File: config.mk
export PLATFORM = ihp-sg13g2
export DESIGN_NAME = serial_crossbar
export DESIGN_NICKNAME = d
export VERILOG_FILES = /design/src/rtl/serial_crossbar.sv
export SDC_FILE = /design/constraint.sdc
export NUM_CORES = 1
export LEC_CHECK = 0
export BUFFER_PORTS_ARGS = -buffer_cell sg13g2_buf_4
export CAP_MARGIN = 15
export CELL_PAD_IN_SITES_DETAIL_PLACEMENT = 1
export CELL_PAD_IN_SITES_GLOBAL_PLACEMENT = 1
export CORE_ASPECT_RATIO = 1.2
export CORE_MARGIN = 22
export CORE_UTILIZATION = 40
export DETAILED_ROUTE_END_ITERATION = 6
export PLACE_DENSITY = 0.84
export SKIP_CTS_REPAIR_TIMING = 1
export SYNTH_ARGS = -nofsm -noshare
export SYNTH_HDL_FRONTEND = slang
export SYNTH_SLANG_ARGS = --single-unit
File: constraint.sdc
create_clock -name clk -period 1.8 [get_ports clk]
set_clock_uncertainty 0.2 [all_clocks]
set_input_delay 0.18 -clock clk [delete_from_list [all_inputs] [get_ports clk]]
set_output_delay 0.18 -clock clk [all_outputs]
set_load 0.03 [all_outputs]
File: src/rtl/serial_crossbar.sv
// Registered bit-serial crossbar: an arbiter request links one master to one slave,
// and the link is held until the master's last beat or an inactivity timeout.
module serial_crossbar #(
   parameter int NUM_MASTERS = 2,
   parameter int NUM_SLAVES  = 3,
   parameter int TIMEOUT     = 64,
   parameter int SEL_W       = 3
) (
   input  logic                   clk,
   input  logic                   rstN,
   input  logic                   req,
   input  logic [SEL_W-1:0]       master_sel,
   input  logic [SEL_W-1:0]       slave_sel,
   output logic                   ack,
   output logic                   sel_err,
   output logic                   busy,
   output logic                   done,
   output logic                   timeout,
   input  logic [NUM_MASTERS-1:0] m_valid,
   input  logic [NUM_MASTERS-1:0] m_last,
   input  logic [NUM_MASTERS-1:0] m_wD,
   input  logic [NUM_MASTERS-1:0] m_control,
   output logic [NUM_MASTERS-1:0] m_ready,
   output logic [NUM_MASTERS-1:0] m_rD,
   output logic [NUM_SLAVES-1:0]  s_valid,
   output logic [NUM_SLAVES-1:0]  s_last,
   output logic [NUM_SLAVES-1:0]  s_wD,
   output logic [NUM_SLAVES-1:0]  s_control,
   input  logic [NUM_SLAVES-1:0]  s_ready,
   input  logic [NUM_SLAVES-1:0]  s_rD
);

   localparam logic [1:0] ST_IDLE    = 2'd0;
   localparam logic [1:0] ST_CONNECT = 2'd1;
   localparam logic [1:0] ST_ACTIVE  = 2'd2;
   localparam logic [1:0] ST_RELEASE = 2'd3;

   localparam int               CNT_W     = (TIMEOUT > 0) ? $clog2(TIMEOUT + 1) : 1;
   localparam logic [CNT_W-1:0] TIMEOUT_C = CNT_W'(TIMEOUT);
   localparam logic [SEL_W-1:0] NM_C      = SEL_W'(NUM_MASTERS);
   localparam logic [SEL_W-1:0] NS_C      = SEL_W'(NUM_SLAVES);

   logic [1:0]             state_q, state_d;
   logic [SEL_W-1:0]       ms_q, ms_d;
   logic [SEL_W-1:0]       sl_q, sl_d;
   logic [CNT_W-1:0]       cnt_q, cnt_d;
   logic                   to_flag_q, to_flag_d;
   logic                   ack_q, ack_d;
   logic                   sel_err_q, sel_err_d;
   logic [NUM_SLAVES-1:0]  s_valid_q, s_valid_d;
   logic [NUM_SLAVES-1:0]  s_last_q, s_last_d;
   logic [NUM_SLAVES-1:0]  s_wd_q, s_wd_d;
   logic [NUM_SLAVES-1:0]  s_control_q, s_control_d;
   logic [NUM_MASTERS-1:0] m_ready_q, m_ready_d;
   logic [NUM_MASTERS-1:0] m_rd_q, m_rd_d;

   logic sel_valid, sel_last, sel_wd, sel_control;
   logic sel_ready, sel_rd;
   logic idx_ok;

   // Pick out the lines of the linked master and slave; unlinked ports never reach the datapath.
   always_comb begin
      sel_valid   = 1'b0;
      sel_last    = 1'b0;
      sel_wd      = 1'b0;
      sel_control = 1'b0;
      sel_ready   = 1'b0;
      sel_rd      = 1'b0;
      for (int i = 0; i < NUM_MASTERS; i++) begin
         if (ms_q == SEL_W'(i + 1)) begin
            sel_valid   = m_valid[i];
            sel_last    = m_last[i];
            sel_wd      = m_wD[i];
            sel_control = m_control[i];
         end
      end
      for (int j = 0; j < NUM_SLAVES; j++) begin
         if (sl_q == SEL_W'(j + 1)) begin
            sel_ready = s_ready[j];
            sel_rd    = s_rD[j];
         end
      end
   end

   assign idx_ok = (master_sel != '0) && (master_sel <= NM_C) &&
                   (slave_sel  != '0) && (slave_sel  <= NS_C);

   // NOTE: every _d gets a default before the case so no path leaves a signal unassigned,
   // which would otherwise infer a latch.
   always_comb begin
      state_d     = state_q;
      ms_d        = ms_q;
      sl_d        = sl_q;
      cnt_d       = cnt_q;
      to_flag_d   = to_flag_q;
      ack_d       = 1'b0;
      sel_err_d   = 1'b0;
      s_valid_d   = s_valid_q;
      s_last_d    = s_last_q;
      s_wd_d      = s_wd_q;
      s_control_d = s_control_q;
      m_ready_d   = m_ready_q;
      m_rd_d      = m_rd_q;

      case (state_q)
         ST_IDLE: begin
            cnt_d     = '0;
            to_flag_d = 1'b0;
            if (req) begin
               if (idx_ok) begin
                  ms_d    = master_sel;
                  sl_d    = slave_sel;
                  ack_d   = 1'b1;
                  state_d = ST_CONNECT;
               end else begin
                  sel_err_d = 1'b1;
               end
            end
         end

         ST_CONNECT: begin
            cnt_d   = '0;
            state_d = ST_ACTIVE;
         end

         ST_ACTIVE: begin
            s_valid_d   = '0;
            s_last_d    = '0;
            s_wd_d      = '0;
            s_control_d = '0;
            m_ready_d   = '0;
            m_rd_d      = '0;
            for (int j = 0; j < NUM_SLAVES; j++) begin
               if (sl_q == SEL_W'(j + 1)) begin
                  s_valid_d[j]   = sel_valid;
                  s_last_d[j]    = sel_last;
                  s_wd_d[j]      = sel_wd;
                  s_control_d[j] = sel_control;
               end
            end
            for (int i = 0; i < NUM_MASTERS; i++) begin
               if (ms_q == SEL_W'(i + 1)) begin
                  m_ready_d[i] = sel_ready;
                  m_rd_d[i]    = sel_rd;
               end
            end

            if (sel_valid) begin
               cnt_d = '0;
            end else if (cnt_q != TIMEOUT_C) begin
               cnt_d = cnt_q + CNT_W'(1);
            end

            // A last beat takes priority, so a release on the same cycle is never a timeout.
            if (sel_valid && sel_last) begin
               state_d = ST_RELEASE;
            end else if ((TIMEOUT > 0) && !sel_valid && (cnt_d == TIMEOUT_C)) begin
               state_d   = ST_RELEASE;
               to_flag_d = 1'b1;
            end
         end

         default: begin
            state_d     = ST_IDLE;
            ms_d        = '0;
            sl_d        = '0;
            cnt_d       = '0;
            to_flag_d   = 1'b0;
            s_valid_d   = '0;
            s_last_d    = '0;
            s_wd_d      = '0;
            s_control_d = '0;
            m_ready_d   = '0;
            m_rd_d      = '0;
         end
      endcase
   end

   // NOTE: state registers use non-blocking assignment so every flop samples pre-edge values.
   always_ff @(posedge clk or negedge rstN) begin
      if (!rstN) begin
         state_q     <= ST_IDLE;
         ms_q        <= '0;
         sl_q        <= '0;
         cnt_q       <= '0;
         to_flag_q   <= 1'b0;
         ack_q       <= 1'b0;
         sel_err_q   <= 1'b0;
         s_valid_q   <= '0;
         s_last_q    <= '0;
         s_wd_q      <= '0;
         s_control_q <= '0;
         m_ready_q   <= '0;
         m_rd_q      <= '0;
      end else begin
         state_q     <= state_d;
         ms_q        <= ms_d;
         sl_q        <= sl_d;
         cnt_q       <= cnt_d;
         to_flag_q   <= to_flag_d;
         ack_q       <= ack_d;
         sel_err_q   <= sel_err_d;
         s_valid_q   <= s_valid_d;
         s_last_q    <= s_last_d;
         s_wd_q      <= s_wd_d;
         s_control_q <= s_control_d;
         m_ready_q   <= m_ready_d;
         m_rd_q      <= m_rd_d;
      end
   end

   assign ack       = ack_q;
   assign sel_err   = sel_err_q;
   assign busy      = (state_q != ST_IDLE);
   assign done      = (state_q == ST_RELEASE);
   assign timeout   = (state_q == ST_RELEASE) && to_flag_q;
   assign s_valid   = s_valid_q;
   assign s_last    = s_last_q;
   assign s_wD      = s_wd_q;
   assign s_control = s_control_q;
   assign m_ready   = m_ready_q;
   assign m_rD      = m_rd_q;

endmodule

# After elaboration in Yosys (flattened, before gate mapping)
# Index checks and enable logic that the tools add are counted.
totals:
  ff_bits: 34
  inputBits: 23
  word_cells: 109
classes:
  n_addsub: 1
  magnitude_cmp: 2
  eq_ne: 15
  muxes: 60
  bitwise_logic: 2
  n_reduce_logical: 16
ops:
  columns: ["op", "n"]
  rows:
  - ["two-way mux 1 bit", 38]
  - ["one-hot mux 3 bit (2 select lines)", 6]
  - ["two-way mux 7 bit", 4]
  - ["two-way mux 3 bit", 4]
  - ["== test 3 x 2 -> 1 bit, second input constant", 3]
  - ["AND reduction 3 bit", 3]
  - ["two-way mux 2 bit", 4]
  - ["inequality test 2 bit, second input constant", 4]
  - ["one-hot mux 2 bit (2 select lines)", 2]
  - ["adder 7 x 1 -> 7 bit, second input constant", 1]
  - ["== test 7 bit, second input constant", 1]
  - ["inequality test 7 bit, second input constant", 1]
  - ["== test 3 x 1 -> 1 bit, second input constant", 2]
  - ["less-or-equal comparator 3 x 2 -> 1 bit, second input constant", 2]
  - ["logical AND 1 bit", 6]
  - ["one-hot mux 2 bit (3 select lines)", 1]
  - ["nonzero test 3 bit", 2]
  - ["== test 2 bit, second input constant", 2]
  - ["OR reduction 2 bit", 2]
  - ["inequality test 3 bit, second input constant", 1]
  - ["== test 2 x 1 -> 1 bit, second input constant", 1]
  - ["zero test 2 bit", 1]
  - ["NOT 1 bit", 2]
  - ["one-hot mux 1 bit (2 select lines)", 1]
  - ["other kinds (2)", 2]

# Logic depth before layout (Yosys ltp)
# Gate-level depths: netlist of the first run.
depth:
  ltp_word: 10
  depth_mapped: 5

# Worst setup path after synthesis of the first run
# OpenSTA, ideal clock, no wires.
synth_path:
  kind: "register to output"
  start: "register state_q[1]"
  end: "output port timeout"
  arrival_time_ps: 772
  required_time_ps: 1420
  slack_ps: 648
  path_stages_with_launch: 5
  path_buffers: 1
  path_cell_list: "dfrbpq_1 -> buf_2 -> nand2_1 -> inv_1 -> and2_1"
synth_between:
  elab_chain_cells: 2
synth_lines:
  columns: ["item", "line", "rtl"]
  rows:
  - ["from (decl)", "43", "logic [1:0] state_q, state_d;"]
  - ["from (signal assigned)", "196", "state_q <= state_d;"]
  - ["== test 2 bit", null, null]
  - ["named net done", "17", "output logic done,"]
  - ["logical AND 1 bit", "216", "assign timeout = (state_q == ST_RELEASE) && to_flag_q;"]
  - ["to (decl)", "18", "output logic timeout,"]
# The timed path passes the listed nets, and every way through them passes these cells.

# Worst setup path after layout of the first run
layout_path:
  start: "input port master_sel[0]"
  end: "register ms_q[1]"
layout_between:
  elab_chain_cells: 6
layout_lines:
  columns: ["item", "line", "rtl"]
  rows:
  - ["from (decl)", "12", "input logic [SEL_W-1:0] master_sel,"]
  - ["less-or-equal comparator 3 x 2 -> 1 bit / nonzero test 3 bit (equally long branches)", "85", "assign idx_ok = (master_sel != '0) && (master_sel <= NM_C) &&"]
  - ["logical AND 1 bit * (2 in a row)", "85", null]
  - ["logical AND 1 bit *", "86", "(slave_sel != '0) && (slave_sel <= NS_C);"]
  - ["inequality test 2 bit (no line) *", null, null]
  - ["AND reduction 3 bit (no line) *", null, null]
  - ["to (signal assigned)", "197", "ms_q <= ms_d;"]
  - ["to (decl)", "44", "logic [SEL_W-1:0] ms_q, ms_d;"]
# Mark *: on every way between the ends. The rest lies on a longest branch, timed or not.
# A chain may end at the register's enable or synchronous reset.

==> flow_summary.toml, run 1 <==
[sta]
relSlewSlack_pct = 84.65
finalCritPeriodShare_pct = 87.09
drv_slew = 0
final_hold_viol_count = 0
setup_tns_ns = 0
worst-slew-pin-transition_ns = 0.3850
maxClockFrequency_mhz = 637.9
minimum_clock_period_after_layout_ns = 1.568
drv_fanout = 0
setup_violations = 0
unrepaired_setup_endpoints_after_global_routing = "false"

[placed_design]
gp_congestion = 0.5421
detail_placement_hpwl_um = 4932
placement.io_buffers = 43
placed_cells_incl_taps = 198

[hold_path]
whs_path_depth = 3
hp-start = "slave_sel[2]"
type_of_the_most_critical_hold_path = "in2reg"
min_to = "sel_err"

[floorplanning]
floorplan.tapcells = 0
start_util_pct = 40.76
num_io_pins = 44
core-area_sq_mm = 0.006967
die_w_um = 120.9
die_height_um = 136.3
row_count = 24
design.die.area_sq_mm = 0.01648

[detailed_routing]
routed-via-count = 1308
post_route_antenna_net_violation_count = 0
drt_first_iter_violations = 64
drt-pass1-iter-count = 3
wl_um = 6372
route.detailed.vias_per_inst = 5.973
drc = 0
wl_per_cell_um = 29.10

[power_and_ir_drop]
cellPowerDensity_mw_per_mm2 = 649.2
p_leak_nw = 207.9
total_power_mw = 2.432
ir_worst_vdd_v = 0.002719

[logic_synthesis]
post_synth_instance_area_sq_mm = 0.002840
post_synthesis_cell_count = 151
synth_fp_nets = 174
most_instantiated_library_cell_after_synthesis = "dfrbpq_1"
post_synth_num_cell_types = 28
dominantRegCellSynth = "dfrbpq_1"
yosys.area.top_type = "dfrbpq_1"
synth_area_leaders = "dfrbpq_1, nand2b_1, o21ai_1, mux2_1, and2_1"
synth.top_cells.by_count = "dfrbpq_1, nand2b_1, o21ai_1, nor2_1, and2_1"
postSynthAreaPerCell_sq_um = 18.80
ys_seq_elements = 34
synth_warnings = 1
synth-seq-area-share_pct = 58.66
synth_top_area_share_pct = 58.66

[worst_setup_path]
reg2reg_depth = 3
worstPathRequired_ns = 1.71
end_kind = "flop"
reg2reg_slack_ns = 0.59
critical_path.startpoint_type = "input port"
crit_fanout = 8
critPathArrivalTime_ns = 1.48
path_class = "in2reg"
r2r_end = "ms_q[1]"
reg2reg_launch_point = "state_q[0]"

[cells_and_area]
layout.nets = 238
antenna-diode-count = 0
layout-drive-gt1-share_pct = 25.57
fillers = 445
area.growth.synth_to_final_pct = 31.95
layoutNonFillerInstCount = 219

[clocking]
htree_levels = 3
clock-sinks = 34
clk_path_buf_depth = 2
clock-root-buffer = "buf_4"
clk_latency_ns = 0.23
numCtsBuffers = 9
tritoncts = "built"
cts.clk_slew.worst_paths_ns = 0.04

[run]
timing.max_cap.violations = 0

[global_route]
groute.usage.overall_pct = 5.513
grt_remaining_overflow = 0
initial_antenna_violation_count = 0
grt_start_max_net_pins = 9
first_global_vias = 1373
grt_pass1_wl_um = 9439

[status]
status = "complete, no violations"
-- sequential cells by signal (all words and copies together) (netlist names), 2 cells and up --
| name | flops |
|---|---|
| cnt_q | 7 |
| ms_q | 3 |
| s_control | 3 |
| s_last | 3 |
| s_valid | 3 |
| s_wD | 3 |
| sl_q | 3 |
| m_rD | 2 |
| m_ready | 2 |
| state_q | 2 |
-- worst max-delay path: stages --
cell and delay [ns]:
dlygate4sd3_1 0.37, buf_4 0.09, xnor2_1 0.11, nor4_2 0.14
nand3_1 0.37, mux2_1 0.21
-- logic make-up (layout without fill, tap and decap cells) --
group           count (synthesis)  in the layout  synth area share [%]
simple gates                   69             69                 22.62
flops                          34             34                 58.66
compound gates                 25             25                 8.555
buf+inv                         9             77                 2.237
xor+xnor                        8              8                 4.090
mux                             6              6                 3.834
-- per-layer routing --
metal | wire length, um | global-route usage, % | part of all wire (%) | up-vias
Metal1 | - | - | - | 669
Metal4 | 35 | 0 | 0.55 | 0
Metal3 | 2497 | 7.757 | 39 | 11
Metal2 | 3839 | 15.33 | 60 | 628
Metal5 | 0 | 0 | 0 | -
-- cells in the final DEF (no fill, tap or decap), types with 5 or more instances in the layout --
cell / n
nand3_1: 5
xor2_1: 5
nor2_1: 10
nand2b_1: 17
nand2_1: 8
and2_1: 9
nor2b_1: 6
buf_1: 6
dlygate4sd3_1: 6
buf_4: 52
dfrbpq_1: 34
mux2_1: 6
a22oi_1: 6
inv_1: 12
o21ai_1: 17
-- final cells by class --
cell class              count  area (sq um)  area share [%]
clock buffers               9         130.6           3.487
clock inverters             6         32.66          0.8717
inverters                   6         32.66          0.8717
multi-input cells         108          1110           29.64
flip-flops and latches     34          1666           44.46
repair buffers             56         774.7           20.68
-- worst max-delay path by stage --
stage                   end  depth (start not counted)     startpoint
CTS                 timeout                          4     state_q[0]
global placement    sl_q[0]                          5  master_sel[1]
floorplan           timeout                          4     state_q[1]
detailed placement  sl_q[0]                          5  master_sel[1]
finish              ms_q[1]                          6  master_sel[0]
global route        ms_q[1]                          6  master_sel[0]
-- metrics by stage --
| stage | instance area [sq um] | setup WS, ns | hold WS [ns] | utilization (%) |
|---|---|---|---|---|
| finish | 3747 | 0.2324 | 0.02745 | 53.78 |
| global placement | 3485 | 0.5086 | 0.08198 | 50.03 |
| CTS | 3649 | 0.4650 | -0.09524 | 52.37 |
| global route | 3747 | 0.1772 | 0.02347 | 53.78 |
| floorplan | 2840 | 0.6485 | 0.06497 | - |
| detailed placement | 3485 | 0.4461 | 0.08557 | 50.03 |
-- where the power goes --
| group | internal (mW) | switching [mW] |
|---|---|---|
| clock | 0.193 | 0.188 |
| sequential | 1.25 | 0.0993 |
| combinational | 0.339 | 0.363 |
| total | 1.78 | 0.651 |
(Power assumes the default switching activity.)
==> inputs of run 2 (changes only) <==
--- a/config.mk
+++ b/config.mk
@@ -5,6 +5,7 @@
 export SDC_FILE = /design/constraint.sdc
 export NUM_CORES = 1
 export LEC_CHECK = 0
+export ABC_AREA = 1
 export BUFFER_PORTS_ARGS = -buffer_cell sg13g2_buf_4
 export CAP_MARGIN = 15
 export CELL_PAD_IN_SITES_DETAIL_PLACEMENT = 1
@@ -13,7 +14,7 @@
 export CORE_MARGIN = 22
 export CORE_UTILIZATION = 40
 export DETAILED_ROUTE_END_ITERATION = 6
-export PLACE_DENSITY = 0.84
+export PLACE_DENSITY = 0.85
 export SKIP_CTS_REPAIR_TIMING = 1
 export SYNTH_ARGS = -nofsm -noshare
 export SYNTH_HDL_FRONTEND = slang
==> run 2 against run 1 <==
  * Setup slack improved by 0.16 ns
  * Critical path depth increased by 2
  * Register-to-register slack got worse by 0.10 ns
  * Critical endpoint is now sl_q[1]
  * Synthesized cell count increased by 38%
  * Cell area increased by 7.7%
  * Combinational power decreased by 43%
  * Sequential share of layout area decreased by 3.2 points
  * Hold slack improved by 0.041 ns
  * Clock power decreased by 1%
  * Count of clock-buffer cells in the layout unchanged
  * Sequential power decreased by 15%
==> flow_summary.toml, run 2 <==
[global_route]
initial_antenna_violation_count = 0
groute.usage.overall_pct = 5.564
first_global_vias = 1662
grt_start_max_net_pins = 9
grt_pass1_wl_um = 10610
grt_remaining_overflow = 0

[cells_and_area]
top_register = "cnt_q"
layout.nets = 300
layout.cell_area.non_filler_sq_mm = 0.004037
area.growth.synth_to_final_pct = 30.27
final_cell_mix = "buf_4, inv_1, nand2_1, dfrbpq_1, o21ai_1"
layout.core_utilization_pct = 53.29
fillers = 546
layout-drive-gt1-share_pct = 24.56
layoutNonFillerInstCount = 281
largest_register_ffs = 7
antenna-diode-count = 0
multi_input_comb_area_sq_mm = 0.001167
regArea_sq_mm = 0.001666
mostFrequentLayoutCell = "buf_4"

[sta]
finalCritPeriodShare_pct = 78.15
setup_violations = 0
drv_slew = 0
unrepaired_setup_endpoints_after_global_routing = "false"
drv_fanout = 0
relSlewSlack_pct = 89.89
maxClockFrequency_mhz = 710.9
setup_tns_ns = 0
final_hold_viol_count = 0
worst-slew-pin-transition_ns = 0.2536
minimum_clock_period_after_layout_ns = 1.407

[worst_setup_path]
critPathArrivalTime_ns = 1.29
path_class = "in2reg"
crit_fanout = 4
critical_path.startpoint_type = "input port"
r2r_end = "to_flag_q"
worst_setup_path_startpoint = "slave_sel[0]"
reg2reg_slack_ns = 0.49
reg2reg_launch_point = "cnt_q[0]"
critical_path.endpoint = "sl_q[1]"
end_kind = "flop"
worstPathRequired_ns = 1.68
reg2reg_depth = 7

[logic_synthesis]
ys_seq_elements = 34
postSynthAreaPerCell_sq_um = 14.83
synth_fp_nets = 232
dominantRegCellSynth = "dfrbpq_1"
synth_area_leaders = "dfrbpq_1, nand2_1, o21ai_1, inv_1, nor2_1"
post_synthesis_cell_count = 209
synth-seq-area-share_pct = 53.75
post_synth_instance_area_sq_mm = 0.003099
synth_warnings = 1
synth.top_cells.by_count = "inv_1, nand2_1, dfrbpq_1, o21ai_1, nor2_1"
post_synth_num_cell_types = 23
yosys.area.top_type = "dfrbpq_1"
synth_top_area_share_pct = 53.75
most_instantiated_library_cell_after_synthesis = "inv_1"

[floorplanning]
core-area_sq_mm = 0.007575
design.die.area_sq_mm = 0.01746
start_util_pct = 40.91
row_count = 25
num_io_pins = 44
floorplan.tapcells = 0
die_height_um = 140.4
die_w_um = 124.4

[clocking]
clock-sinks = 34
htree_levels = 3
clk_latency_ns = 0.22
tritoncts = "built"
cts.clk_slew.worst_paths_ns = 0.04
numCtsBuffers = 9
clock-root-buffer = "buf_4"
clk_path_buf_depth = 2

[detailed_routing]
detailroute.wirelength.metal4_um = 89
top_layer_used = "Metal4"
drt-pass1-iter-count = 4
routed-via-count = 1550
wl_um = 6949
drt_first_iter_violations = 120
post_route_antenna_net_violation_count = 0
wl_per_cell_um = 24.73
route.layer.metal2.wl_um = 4205
drc = 0
route.detailed.vias_per_inst = 5.516
wl_metal3_um = 2655

[placed_design]
detail_placement_hpwl_um = 5492
placed_area_sq_mm = 0.003776
placement.io_buffers = 43
placed_cells_incl_taps = 260
gp_congestion = 0.5120

[hold_path]
type_of_the_most_critical_hold_path = "in2reg"

[run]
timing.max_cap.violations = 0

[power_and_ir_drop]
cellPowerDensity_mw_per_mm2 = 476.4
p_leak_nw = 213.8
total_power_mw = 1.923
ir_worst_vdd_v = 0.003416

[status]
status = "complete, no violations"
## run 2: per-stage QoR
stage	hold WS (ns)	setup slack (ns)
finish	0.06807	0.3934
global route	0.07295	0.3307
CTS	-0.08164	0.4638
detailed placement	0.08749	0.5090
global placement	0.08393	0.5385
floorplan	0.06761	0.6513
## run 2: how the worst min path moves through the flow
stage | to | slack [ns] | depth (start not counted) | start
floorplan | sel_err | 0.07 | 2 | req
global placement | s_wD[0] | 0.08 | 2 | s_wD[0]
detailed placement | m_rD[1] | 0.09 | 2 | m_rD[1]
CTS | sel_err | -0.08 | 3 | req
global route | s_wD[2] | 0.07 | 5 | m_wD[0]
finish | s_wD[2] | 0.07 | 5 | m_wD[0]
## run 2: report_power, final
| group | total [mW] | switching (mW) | internal (mW) |
|---|---|---|---|
| Clock | 0.377 | 0.184 | 0.193 |
| Combinational | 0.398 | 0.253 | 0.145 |
| Sequential | 1.15 | 0.0459 | 1.10 |
| Total | 1.92 | 0.482 | 1.44 |
## run 2: logic make-up after synthesis
logic type             share of synthesized area [%]
flip-flops                                     53.75
buffers and inverters                          8.607
AO/OA/AOI/OAI                                  9.251
AND/OR/NAND/NOR                                27.93
XOR/XNOR                                      0.4684
## run 2: final cells by class
cell class | instances | share of cell area (%)
Timing Repair Buffer | 59 | 19.73
Inverter | 43 | 6.067
Multi-Input combinational cell | 130 | 28.90
Clock buffer | 9 | 3.236
Sequential cell | 34 | 41.26
Clock inverter | 6 | 0.8090
## run 2: per-layer routing
metal | up-vias | GRT usage, %
Metal2 | 700 | 15.84
Metal3 | 16 | 7.562
Metal4 | 0 | 0
Metal5 | - | 0
Metal1 | 834 | -
## run 2: worst max-delay path, cell delays in order
cell and delay [ns]:
dlygate4sd3_1 0.35, buf_4 0.09, inv_1 0.05, a221oi_1 0.18, nand2_1 0.11, nor2_1 0.14
inv_1 0.08, o21ai_1 0.11
==> inputs of run 3 (changes only) <==
--- a/config.mk
+++ b/config.mk
@@ -5,16 +5,16 @@
 export SDC_FILE = /design/constraint.sdc
 export NUM_CORES = 1
 export LEC_CHECK = 0
-export ABC_AREA = 1
+export ABC_AREA = 0
 export BUFFER_PORTS_ARGS = -buffer_cell sg13g2_buf_4
 export CAP_MARGIN = 15
 export CELL_PAD_IN_SITES_DETAIL_PLACEMENT = 1
 export CELL_PAD_IN_SITES_GLOBAL_PLACEMENT = 1
 export CORE_ASPECT_RATIO = 1.2
 export CORE_MARGIN = 22
-export CORE_UTILIZATION = 40
+export CORE_UTILIZATION = 38
 export DETAILED_ROUTE_END_ITERATION = 6
-export PLACE_DENSITY = 0.85
+export PLACE_DENSITY = 0.84
 export SKIP_CTS_REPAIR_TIMING = 1
 export SYNTH_ARGS = -nofsm -noshare
 export SYNTH_HDL_FRONTEND = slang
==> constraint.sdc (replaced) <==
create_clock -name clk -period 1.2 [get_ports clk]
set_clock_uncertainty 0.2 [all_clocks]
set_input_delay 0.12 -clock clk [delete_from_list [all_inputs] [get_ports clk]]
set_output_delay 0.12 -clock clk [all_outputs]
set_load 0.03 [all_outputs]
==> run 3 against run 2 <==
  * Cell count decreased by 16%
  * Largest cell class unchanged
  * Cell area is 1.3% lower
  * Clock power is 53% higher
  * Combinational power increased to 3.0 times the previous value
==> flow_summary.toml, run 3 (synthesis results as in run 1) <==
[power_and_ir_drop]
total_power_mw = 3.783
p_leak_nw = 201.7
cellPowerDensity_mw_per_mm2 = 949.0
ir_worst_vdd_v = 0.003640

[floorplanning]
die_height_um = 138.7
design.die.area_sq_mm = 0.01705
core-area_sq_mm = 0.007141
start_util_pct = 39.76
die_w_um = 122.9
row_count = 24
num_io_pins = 44
floorplan.tapcells = 0

[hold_path]
type_of_the_most_critical_hold_path = "in2reg"

[worst_setup_path]
critical_path.startpoint_type = "flop"
end_kind = "flop"
critPathArrivalTime_ns = 1.06
path_class = "reg2reg"
crit_fanout = 4
worstPathRequired_ns = 1.09

[cells_and_area]
antenna-diode-count = 0
area.growth.synth_to_final_pct = 40.38
layout.nets = 256
layout-drive-gt1-share_pct = 26.58
layoutNonFillerInstCount = 237
top_register = "cnt_q"
mostFrequentLayoutCell = "buf_4"
largest_register_ffs = 7
final_cell_mix = "buf_4, dfrbpq_1, nand2b_1, o21ai_1, buf_1"

[global_route]
grt_remaining_overflow = 0
first_global_vias = 1402
initial_antenna_violation_count = 0
groute.usage.overall_pct = 5.556
grt_pass1_wl_um = 10020
grt_start_max_net_pins = 9

[clocking]
clock-root-buffer = "buf_4"
numCtsBuffers = 9
clk_latency_ns = 0.22
htree_levels = 3
clk_path_buf_depth = 2
cts.clk_slew.worst_paths_ns = 0.04
clock-sinks = 34
tritoncts = "built"

[placed_design]
placement.io_buffers = 43
gp_congestion = 0.5527
placed_cells_incl_taps = 205
detail_placement_hpwl_um = 5368

[detailed_routing]
wl_um = 7246
route.detailed.vias_per_inst = 5.975
drt-pass1-iter-count = 4
drc = 0
routed-via-count = 1416
post_route_antenna_net_violation_count = 0
drt_first_iter_violations = 55
wl_per_cell_um = 30.57

[sta]
setup_violations = 0
drv_fanout = 0
minimum_clock_period_after_layout_ns = 1.171
maxClockFrequency_mhz = 854.2
whs_ns = 0.04374
finalCritPeriodShare_pct = 97.55
worst-slew-pin-transition_ns = 0.2578
relSlewSlack_pct = 89.72
final_hold_viol_count = 0
drv_slew = 0

[status]
status = "complete, no violations"

[run]
timing.max_cap.violations = 0
-- run 3: cell types whose count changed in the layout (fill, tap and decap cells not counted), sizes merged, moves of 8 or more --
| cell | change |
|---|---|
| nor2 | -14 |
| nand2b | +16 |
| inv | -37 |
| nand4 | -8 |
| nand2 | -29 |
| buf | +10 |
-- run 3: final timing paths --
path | startpoint | endpoint | slack, ns | depth (start not counted)
worst max-delay path | state_q[0] | s_valid[1] | 0.03 | 5
worst min-delay path | s_ready[0] | m_ready[0] | 0.04 | 4
worst max register to register | state_q[0] | s_valid[1] | 0.03 | 5
worst min register to register | m_rD[0] | m_rD[0] | 0.10 | 2
max in group asynchronous | rstN | sel_err | 0.18 | 3
min in group asynchronous | rstN | s_wD[0] | 0.29 | 2
-- run 3: area by class of cell --
class	count	area, sq um
Clock buffer	9	130.6
Clock inverter	6	32.66
Fill cell	467	3155
Inverter	6	32.66
Multi-Input combinational cell	108	1125
Sequential cell	34	1667
Timing Repair Buffer	74	997.9
-- run 3: metal layers --
layer | track usage [%] | up-vias | share of wire, % | wire length [um]
Metal5 | 0 | - | 0 | 0
Metal4 | 0 | 0 | 1.2 | 86
Metal3 | 7.866 | 20 | 40 | 2924
Metal2 | 15.35 | 686 | 58 | 4236
Metal1 | - | 710 | - | -
-- run 3: worst max-delay path, cell delays in order, from the launching register on --
cell and delay [ns]:
dfrbpq_1 0.20, nand2b_1 0.14, nor2_1 0.15, nand3b_1 0.14, buf_4 0.11, o21ai_1 0.09
-- run 3: power breakdown --
part           internal (mW)  switching, mW  total [mW]
Sequential              1.88          0.143        2.02
Combinational          0.587          0.600        1.19
Clock                  0.290          0.286       0.576
-- run 3: metrics by stage --
stage	instance area (sq um)	TNS, ns	setup slack [ns]	utilization, %
after floorplan	2840	0	0.1085	-
after global placement	3538	0	0.1098	49.54
after detailed placement	3538	0	0.05662	49.54
after CTS	3701	-0.2265	-0.1546	51.83
after global routing	3986	-0.01651	-0.01353	55.82
final	3986	0	0.02937	55.82
